<file path="src/rtl/rtc_bus_writer.sv">
// Write-side master for the RTC multiplexed address/data bus: one request becomes
// an address phase, a CS# gap and a data phase, with every pad output registered.
module rtc_bus_writer #(
  parameter int N       = 8,
  parameter int T_SETUP = 2,
  parameter int T_PULSE = 4,
  parameter int T_HOLD  = 2,
  parameter int T_GAP   = 3,
  parameter int CW      = 4
) (
  input  logic         clk,
  input  logic         reset,
  input  logic         start,
  input  logic [N-1:0] addr,
  input  logic [N-1:0] data,
  output logic         busy,
  output logic         done,
  output logic [N-1:0] ad_out,
  output logic         ad_oe,
  output logic         cs_n,
  output logic         ad_n,
  output logic         wr_n,
  output logic         rd_n
);

  typedef enum logic [3:0] {
    IDLE       = 4'd0,
    ADDR_SETUP = 4'd1,
    ADDR_WR    = 4'd2,
    ADDR_HOLD  = 4'd3,
    GAP        = 4'd4,
    DATA_SETUP = 4'd5,
    DATA_WR    = 4'd6,
    DATA_HOLD  = 4'd7,
    DONE       = 4'd8
  } state_t;

  localparam logic [CW-1:0] LD_SETUP = CW'(T_SETUP - 1);
  localparam logic [CW-1:0] LD_PULSE = CW'(T_PULSE - 1);
  localparam logic [CW-1:0] LD_HOLD  = CW'(T_HOLD - 1);
  localparam logic [CW-1:0] LD_GAP   = CW'(T_GAP - 1);
  localparam logic [CW-1:0] CNT_ZERO = {CW{1'b0}};
  localparam logic [CW-1:0] CNT_ONE  = CW'(1);

  state_t        state_q, state_d;
  logic [CW-1:0] cnt_q, cnt_d;
  logic [N-1:0]  addr_lat_q, addr_lat_d;
  logic [N-1:0]  data_lat_q, data_lat_d;
  logic          busy_q, busy_d;
  logic          done_q, done_d;
  logic [N-1:0]  ad_out_q, ad_out_d;
  logic          ad_oe_q, ad_oe_d;
  logic          cs_n_q, cs_n_d;
  logic          ad_n_q, ad_n_d;
  logic          wr_n_q, wr_n_d;
  logic          rd_n_q, rd_n_d;
  logic          cnt_last_s;

  assign cnt_last_s = (cnt_q == CNT_ZERO);

  // Next state, timing counter and request latches.
  always_comb begin
    state_d    = state_q;
    cnt_d      = cnt_q;
    addr_lat_d = addr_lat_q;
    data_lat_d = data_lat_q;
    case (state_q)
      IDLE: begin
        if (start) begin
          state_d    = ADDR_SETUP;
          cnt_d      = LD_SETUP;
          addr_lat_d = addr;
          data_lat_d = data;
        end else begin
          cnt_d = CNT_ZERO;
        end
      end
      ADDR_SETUP: begin
        if (cnt_last_s) begin
          state_d = ADDR_WR;
          cnt_d   = LD_PULSE;
        end else begin
          cnt_d = cnt_q - CNT_ONE;
        end
      end
      ADDR_WR: begin
        if (cnt_last_s) begin
          state_d = ADDR_HOLD;
          cnt_d   = LD_HOLD;
        end else begin
          cnt_d = cnt_q - CNT_ONE;
        end
      end
      ADDR_HOLD: begin
        if (cnt_last_s) begin
          state_d = GAP;
          cnt_d   = LD_GAP;
        end else begin
          cnt_d = cnt_q - CNT_ONE;
        end
      end
      GAP: begin
        if (cnt_last_s) begin
          state_d = DATA_SETUP;
          cnt_d   = LD_SETUP;
        end else begin
          cnt_d = cnt_q - CNT_ONE;
        end
      end
      DATA_SETUP: begin
        if (cnt_last_s) begin
          state_d = DATA_WR;
          cnt_d   = LD_PULSE;
        end else begin
          cnt_d = cnt_q - CNT_ONE;
        end
      end
      DATA_WR: begin
        if (cnt_last_s) begin
          state_d = DATA_HOLD;
          cnt_d   = LD_HOLD;
        end else begin
          cnt_d = cnt_q - CNT_ONE;
        end
      end
      DATA_HOLD: begin
        if (cnt_last_s) begin
          state_d = DONE;
          cnt_d   = CNT_ZERO;
        end else begin
          cnt_d = cnt_q - CNT_ONE;
        end
      end
      DONE: begin
        state_d = IDLE;
        cnt_d   = CNT_ZERO;
      end
      default: begin
        state_d = IDLE;
        cnt_d   = CNT_ZERO;
      end
    endcase
  end

  // Pad values are decoded from the state being entered so they flop in step with it.
  always_comb begin
    busy_d   = 1'b1;
    done_d   = 1'b0;
    ad_out_d = ad_out_q;
    ad_oe_d  = ad_oe_q;
    cs_n_d   = cs_n_q;
    ad_n_d   = ad_n_q;
    wr_n_d   = 1'b1;
    rd_n_d   = 1'b1;
    case (state_d)
      IDLE: begin
        busy_d   = 1'b0;
        ad_out_d = {N{1'b0}};
        ad_oe_d  = 1'b0;
        cs_n_d   = 1'b1;
        ad_n_d   = 1'b1;
      end
      ADDR_SETUP, ADDR_WR, ADDR_HOLD: begin
        ad_out_d = addr_lat_d;
        ad_oe_d  = 1'b1;
        cs_n_d   = 1'b0;
        ad_n_d   = 1'b0;
        wr_n_d   = (state_d != ADDR_WR);
      end
      GAP: begin
        ad_oe_d = 1'b0;
        cs_n_d  = 1'b1;
      end
      DATA_SETUP, DATA_WR, DATA_HOLD: begin
        ad_out_d = data_lat_d;
        ad_oe_d  = 1'b1;
        cs_n_d   = 1'b0;
        ad_n_d   = 1'b1;
        wr_n_d   = (state_d != DATA_WR);
      end
      DONE: begin
        done_d  = 1'b1;
        ad_oe_d = 1'b0;
        cs_n_d  = 1'b1;
        ad_n_d  = 1'b1;
      end
      default: begin
        busy_d   = 1'b0;
        ad_out_d = {N{1'b0}};
        ad_oe_d  = 1'b0;
        cs_n_d   = 1'b1;
        ad_n_d   = 1'b1;
      end
    endcase
  end

  // State and output registers.
  always_ff @(posedge clk or posedge reset) begin
    if (reset) begin
      state_q    <= IDLE;
      cnt_q      <= CNT_ZERO;
      addr_lat_q <= {N{1'b0}};
      data_lat_q <= {N{1'b0}};
      busy_q     <= 1'b0;
      done_q     <= 1'b0;
      ad_out_q   <= {N{1'b0}};
      ad_oe_q    <= 1'b0;
      cs_n_q     <= 1'b1;
      ad_n_q     <= 1'b1;
      wr_n_q     <= 1'b1;
      rd_n_q     <= 1'b1;
    end else begin
      state_q    <= state_d;
      cnt_q      <= cnt_d;
      addr_lat_q <= addr_lat_d;
      data_lat_q <= data_lat_d;
      busy_q     <= busy_d;
      done_q     <= done_d;
      ad_out_q   <= ad_out_d;
      ad_oe_q    <= ad_oe_d;
      cs_n_q     <= cs_n_d;
      ad_n_q     <= ad_n_d;
      wr_n_q     <= wr_n_d;
      rd_n_q     <= rd_n_d;
    end
  end

  assign busy   = busy_q;
  assign done   = done_q;
  assign ad_out = ad_out_q;
  assign ad_oe  = ad_oe_q;
  assign cs_n   = cs_n_q;
  assign ad_n   = ad_n_q;
  assign wr_n   = wr_n_q;
  assign rd_n   = rd_n_q;

endmodule
</file>
<file path="config.mk">
export PLATFORM = ihp-sg13g2
export DESIGN_NAME = rtc_bus_writer
export DESIGN_NICKNAME = d
export VERILOG_FILES = /design/src/rtl/rtc_bus_writer.sv
export SDC_FILE = /design/constraint.sdc
export NUM_CORES = 1
export LEC_CHECK = 0
export ABC_AREA = 1
export BUFFER_PORTS_ARGS = -buffer_cell sg13g2_buf_2
export CORE_MARGIN = 25
export CORE_UTILIZATION = 54
export CTS_CLUSTER_DIAMETER = 120
export CTS_CLUSTER_SIZE = 8
export DETAILED_ROUTE_END_ITERATION = 10
export GPL_ROUTABILITY_DRIVEN = 0
export PLACE_DENSITY = 0.81
export SYNTH_ARGS = -nofsm -noshare
export SYNTH_HDL_FRONTEND = slang
export SYNTH_SLANG_ARGS = --single-unit
</file>
<file path="constraint.sdc">
create_clock -name clk -period 1.47 [get_ports clk]
set_clock_uncertainty 0.15 [all_clocks]
set_input_delay 0.2205 -clock clk [delete_from_list [all_inputs] [get_ports clk]]
set_output_delay 0.2205 -clock clk [all_outputs]
set_load 0.05 [all_outputs]
</file>
==> impl_metrics.env, run 1 <==
export IMPL_post_route_min_period_ps=1530
export IMPL_critPathLaunchType="flop"
export IMPL_crit_family="simple AND/OR/NAND/NOR gates"
export IMPL_htreeDepth=3
export IMPL_yosysTopAreaCell="dfrbpq_1"
export IMPL_r2r_start="cnt_q[0]$_DFF_PP0_"
export IMPL_cp_max_fo=6
export IMPL_start_util=0.571
export IMPL_dp_hpwl_mm=4.42
export IMPL_arrival_ps=1490
export IMPL_p_total_uw=4580
export IMPL_end_kind="flop"
export IMPL_reg2regPathDepth=12
export IMPL_rsz0062_at_grt="true"
export IMPL_viasPerCell=5.91
export IMPL_cap_violations=0
export IMPL_worstMarginPinSlew_ps=222
export IMPL_crit_start="cnt_q[0]$_DFF_PP0_"
export IMPL_cts_sinks=37
export IMPL_diodes=0
export IMPL_hold_viol=0
export IMPL_fp_coreArea_um2=5340
export IMPL_die_area_um2=15700
export IMPL_numCtsBuffers=9
export IMPL_ir_drop_v=0.0147
export IMPL_ctsRootBufferMaster="buf_4"
export IMPL_p_per_area_nw_per_um2=1220
export IMPL_crit_chain="nor2_2 -> nand3_1 -> buf_4 -> nand3_1 -> nand2_2 -> buf_1 -> nor3_2 -> nand3_1 -> nand2_2 -> buf_8 -> buf_1 -> nand2b_1"
export IMPL_relSlewSlack=0.911
export IMPL_final_common_cell="buf_2"
export IMPL_wl_mm=6.01
export IMPL_detail_route_wl_per_cell_um=25.8
export IMPL_drt_initial_drc_count=81
export IMPL_grt_usage=0.0525
export IMPL_antenna_found_initial=0
export IMPL_drive_gt1_frac=0.348
export IMPL_leakagePower_uw=0.127
export IMPL_ant_nets=0
export IMPL_whs_ps=59.1
export IMPL_die_h_um=125
export IMPL_taps=0
export IMPL_cts_tree="built"
export IMPL_synth_cells=167
export IMPL_syn_to_final_growth_pct=22.8
export IMPL_crit_path_end="ad_n$_DFFE_PP1N_"
export IMPL_synth_top_area_frac=0.594
export IMPL_pin_count=34
export IMPL_io_buffers=32
export IMPL_slew_violations=0
export IMPL_criticalPathCategory="flop to flop"
export IMPL_drc=0
export IMPL_yosysWarnings=1
export IMPL_fin_nets=251
export IMPL_cts_buffer_depth=2
export IMPL_dpl_cell_count=208
export IMPL_hold_class="input pin to flop"
export IMPL_gr_total_overflow=0
export IMPL_cpPeakStageDelay_ps=190
export IMPL_ys_seq_area_frac=0.594
export IMPL_floorplan_rows=19
export IMPL_clk_pin_slew_ps=40
export IMPL_die_x_um=125
export IMPL_critPathBufInv=4
export IMPL_layout_cells_non_filler=233
export IMPL_syn_area_per_cell_um2=18.3
export IMPL_cts_hold_buf=0
export IMPL_path_depth=12
export IMPL_ys_seq_elements=37
export IMPL_synth_area_leaders="dfrbpq_1 59%, mux2_1 9.5%, nand2_1 8.8%"
export IMPL_clk_latency_ps=220
export IMPL_final_util=0.702
export IMPL_setup_slack_ps=-64.1
export IMPL_grt_pass1_vias=1410
export IMPL_mostFrequentLayoutCells="39 x buf_2, 35 x dfrbpq_1, 27 x nand2_1, 17 x inv_1, 16 x mux2_1"
export IMPL_cp_required_ps=1430
export IMPL_drv_fanout=0
export IMPL_synth_distinct_cells=23
export IMPL_syn_nets=186
export IMPL_vias=1378
export IMPL_worst_path_max_delay_cell="dfrbpq_2"
export IMPL_ff2ff_setup_slack_ps=-60
export IMPL_status="complete, but fails checks"
export IMPL_grt_pass1_wl_mm=9.03
export IMPL_firstDrtPassIters=4
export IMPL_setup_viol=9
export IMPL_grt_max_degree=9
export IMPL_fmax_mhz=652
export IMPL_cp_common_cell="nand3_1"
export IMPL_rr_endpoint="ad_n$_DFFE_PP1N_"
export IMPL_syn_area_um2=3050
export IMPL_fin_crit_sh=1.04
export IMPL_violations="setup timing"
routing by layer:
metal | GRT usage | share of wire | wire length, um
Metal5 | 0 | 0 | 0
Metal3 | 0.0829 | 0.41 | 2490
Metal4 | 0 | 0.038 | 226
Metal2 | 0.133 | 0.55 | 3300
cell type report:
| cell class | count | area, um2 |
|---|---|---|
| clock buffer | 9 | 131 |
| tie | 1 | 7.26 |
| timing repair buffer | 58 | 539 |
| inverter | 19 | 112 |
| clock inverter | 3 | 16.3 |
| sequential | 37 | 1820 |
| multi-input combinational | 106 | 1130 |
| fill | 240 | 1590 |
cells by family after synthesis:
logic type	Yosys count	share of synthesized area
AO/OA/AOI/OAI	13	0.0439
buffers and inverters	23	0.0481
flip-flops	37	0.594
multiplexers	16	0.0951
other	1	0.00238
AND/OR/NAND/NOR	77	0.217
registers in the layout, indices dropped and copies added (netlist names):
name        cells
state_q         3
done            1
ad_oe           1
ad_n            1
cs_n            1
addr_lat_q      8
wr_n            1
busy            1
cnt_q           4
ad_out          8
data_lat_q      8
stage by stage:
| stage | setup TNS (ps) | instance area (um2) | setup WS, ps |
|---|---|---|---|
| CTS | -0.819 | 3620 | -0.819 |
| detailed placement | -290 | 3430 | -45.8 |
| floorplan | 0 | 3050 | 76.6 |
| finish | -447 | 3750 | -64.1 |
| global route | -1870 | 3750 | -196 |
| global placement | 0 | 3430 | 21.7 |
synth_stat cells:
master    instances
tiehi             1
o21ai_1           3
a22oi_1           9
nor2_1            7
inv_1            17
nand2_2           4
and2_1            1
nand2_1          37
nand2b_1          1
buf_1             1
and3_1            1
nand3_1           6
nor2_2            5
nor3_2            2
nand4_1           5
nor2b_1           5
nor3_1            3
mux2_1           16
buf_2             2
buf_4             1
dfrbpq_1         37
a21oi_1           1
inv_2             2
worst min path at each step:
stage | slack [ps] | end | cells after the start | start
CTS | 60 | addr_lat_q[5]$_DFF_PP0_ | 2 | addr[5]
global placement | 130 | ad_out[5]$_DFFE_PP0N_ | 2 | ad_out[5]$_DFFE_PP0N_
global route | 50 | addr_lat_q[7]$_DFF_PP0_ | 2 | addr[7]
detailed placement | 130 | ad_out[1]$_DFFE_PP0N_ | 2 | ad_out[1]$_DFFE_PP0N_
floorplan | 130 | cnt_q[2]$_DFF_PP0_ | 2 | cnt_q[2]$_DFF_PP0_
finish | 60 | addr_lat_q[5]$_DFF_PP0_ | 2 | addr[5]
worst register-to-register path, stage delays in order, from the launching register on:
cell      delay (ps)
dfrbpq_2         190
nor2_2            80
nand3_1           90
buf_4            110
nand3_1           60
nand2_2           80
buf_1             90
nor3_2           100
nand3_1          130
nand2_2          100
buf_8            100
buf_1             80
nand2b_1          70
timing repair:
action / CTS / global route
cloned: 0 / 0
resized for setup: 2 / 15
pin swaps: 4 / 17
endpoints found under the setup margin: 9 / 12
hold endpoints to repair: 0 / 0
setup buffers: 4 / 9
power breakdown:
part	switching [uW]	internal (uW)
clock network	222	230
logic	1150	799
registers	131	2050
(Power assumes the default switching activity.)
==> run 2: changes to the inputs <==
--- a/config.mk
+++ b/config.mk
@@ -13,7 +13,7 @@
 export CTS_CLUSTER_SIZE = 8
 export DETAILED_ROUTE_END_ITERATION = 10
 export GPL_ROUTABILITY_DRIVEN = 0
-export PLACE_DENSITY = 0.81
+export PLACE_DENSITY = 0.77
 export SYNTH_ARGS = -nofsm -noshare
 export SYNTH_HDL_FRONTEND = slang
 export SYNTH_SLANG_ARGS = --single-unit
==> run 2 against run 1 <==
Effect of this change:
- the run still ends with setup timing unresolved
- wire length is 6.7% higher
- final cell count is 5.2% higher
- utilization is 2.6 points higher
- final area is 3.7% higher
- highest routed layer unchanged
- die area stayed put
- combinational power is 9% higher
- critical path depth is 1 lower
- global-route usage is 0.41 points higher
==> impl_metrics.env, run 2 (synthesis gave the netlist of run 1 again) <==
export IMPL_status="complete, but fails checks"
export IMPL_violations="setup timing"
export IMPL_die_area_um2=15700
export IMPL_dr_wl_metal4_um=478
export IMPL_dpl_instance_area_um2=3420
export IMPL_antenna_found_initial=0
export IMPL_cp_required_ps=1420
export IMPL_end_kind="flop"
export IMPL_fmax_mhz=672
export IMPL_fin_tns_setup_ps=-34.1
export IMPL_p_clk_frac=0.095
export IMPL_metal2Wirelength_mm=3.39
export IMPL_drt_initial_drc_count=124
export IMPL_firstDrtPassIters=4
export IMPL_switchingPower_uw=1570
export IMPL_multi_input_area_um2=1180
export IMPL_seq_area_um2=1820
export IMPL_start_util=0.571
export IMPL_syn_to_final_growth_pct=27.3
export IMPL_internal_power_uw=3190
export IMPL_gr_total_overflow=0
export IMPL_die_h_um=125
export IMPL_cap_violations=0
export IMPL_fp_coreArea_um2=5340
export IMPL_dpl_cell_count=211
export IMPL_clk_latency_ps=220
export IMPL_setup_viol=6
export IMPL_cts_buffer_depth=2
export IMPL_grt_pass1_wl_mm=9.63
export IMPL_p_per_area_nw_per_um2=1220
export IMPL_wl_metal3_mm=2.55
export IMPL_p_total_uw=4760
export IMPL_cts_sinks=37
export IMPL_cp_max_fo=5
export IMPL_die_x_um=125
export IMPL_fin_crit_sh=1.01
export IMPL_ctsRootBufferMaster="buf_4"
export IMPL_critPathLaunchType="flop"
export IMPL_final_common_cell="buf_2"
export IMPL_fin_nets=263
export IMPL_worstMarginPinSlew_ps=212
export IMPL_leakagePower_uw=0.117
export IMPL_drv_fanout=0
export IMPL_post_route_min_period_ps=1490
export IMPL_ant_nets=0
export IMPL_pin_count=34
export IMPL_ff2ff_setup_slack_ps=-20
export IMPL_diodes=0
export IMPL_taps=0
export IMPL_htreeDepth=3
export IMPL_grt_usage=0.0565
export IMPL_numCtsBuffers=9
export IMPL_mostFrequentLayoutCells="38 x buf_2, 35 x dfrbpq_1, 28 x buf_1, 23 x nand2_2, 18 x nand2_1"
export IMPL_hold_class="input pin to flop"
export IMPL_fillers=247
export IMPL_slew_violations=0
export IMPL_clk_pin_slew_ps=40
export IMPL_final_util=0.728
export IMPL_cts_tree="built"
export IMPL_arrival_ps=1440
export IMPL_io_buffers=32
export IMPL_setup_slack_ps=-17.0
export IMPL_floorplan_rows=19
export IMPL_vias=1457
export IMPL_criticalPathCategory="flop to flop"
export IMPL_cts_hold_buf=0
export IMPL_final_area_um2=3890
export IMPL_ir_drop_v=0.0105
export IMPL_p_comb_frac=0.446
export IMPL_relSlewSlack=0.916
export IMPL_viasPerCell=5.95
export IMPL_dp_hpwl_mm=4.66
export IMPL_seqPwrFrac=0.459
export IMPL_detail_route_wl_per_cell_um=26.2
export IMPL_rsz0062_at_grt="true"
export IMPL_grt_pass1_vias=1494
export IMPL_drive_gt1_frac=0.388
export IMPL_wl_mm=6.42
export IMPL_hold_viol=0
export IMPL_swShare=0.330
export IMPL_grt_max_degree=9
export IMPL_layout_cells_non_filler=245
export IMPL_drc=0
==> run 2: changes by cell type in the layout (fill, tap and decap cells not counted), moves of 2 or more <==
| cell | previous run | this run |
|---|---|---|
| buf_1 | 15 | 28 |
| nand2_1 | 27 | 18 |
| nand2_2 | 14 | 23 |
| nor2_1 | 6 | 4 |
| nor2_2 | 6 | 8 |
| nor2b_1 | 5 | 3 |
| nor2b_2 | 0 | 2 |
==> run 2: power groups by stage <==
stage | clock (uW) | sequential [uW] | combinational (uW)
floorplan | 0 | 2350 | 1000
detailed placement | 0 | 2180 | 1670
global placement | 0 | 2160 | 1600
finish | 450 | 2190 | 2120
global route | 503 | 2220 | 2320
CTS | 458 | 2170 | 1790
==> run 2: stage by stage <==
| stage | hold slack, ps | setup WS (ps) |
|---|---|---|
| 6_report | 59.5 | -17.0 |
| 3_3_place_gp | 128 | 31.6 |
| 2_1_floorplan | 128 | 76.6 |
| 4_1_cts | 50.2 | -3.77 |
| 3_5_place_dp | 130 | -80.6 |
| 5_1_grt | 37.1 | -131 |
==> run 2: path summary, 6_finish.rpt <==
path	cells past startpoint	start	endpoint
max	11	cnt_q[0]$_DFF_PP0_	ad_out[6]$_DFFE_PP0N_
min	2	addr[4]	addr_lat_q[4]$_DFF_PP0_
max reg2reg	11	cnt_q[0]$_DFF_PP0_	ad_out[6]$_DFFE_PP0N_
min reg2reg	2	ad_out[6]$_DFFE_PP0N_	ad_out[6]$_DFFE_PP0N_
max in group asynchronous	3	reset	data_lat_q[4]$_DFF_PP0_
min in group asynchronous	2	reset	done$_DFF_PP0_
==> run 2: worst max-delay path: stages (launching register included) <==
cell and delay [ps]:
dfrbpq_2 190, nor2_2 90, nand3_1 90, buf_4 100, nand3_1 80, nand2_2 80, nor3_2 120, nand3_1 140
nand2_2 90, buf_4 120, a22oi_1 80, nand2_2 50
==> run 2: area by class of cell <==
type / instances / share of cell area
sequential: 37 / 0.467
multi-input combinational: 106 / 0.303
timing repair buffer: 70 / 0.161
clock buffer: 9 / 0.0336
inverter: 19 / 0.0294
clock inverter: 3 / 0.00420
tie: 1 / 0.00187
==> run 2: timing repair <==
action                                  4_1_cts  5_1_grt
gates resized for setup                       4       34
setup buffers                                14       10
pin swaps                                     3       15
endpoints found under the setup margin        9       11
==> run 2: metal layers <==
metal   vias to the layer above  part of all wire  GRT usage
Metal5                        -                 0          0
Metal2                      651              0.53      0.146
Metal4                        0             0.075    0.00591
Metal3                       74              0.40     0.0824
Metal1                      732                 -          -
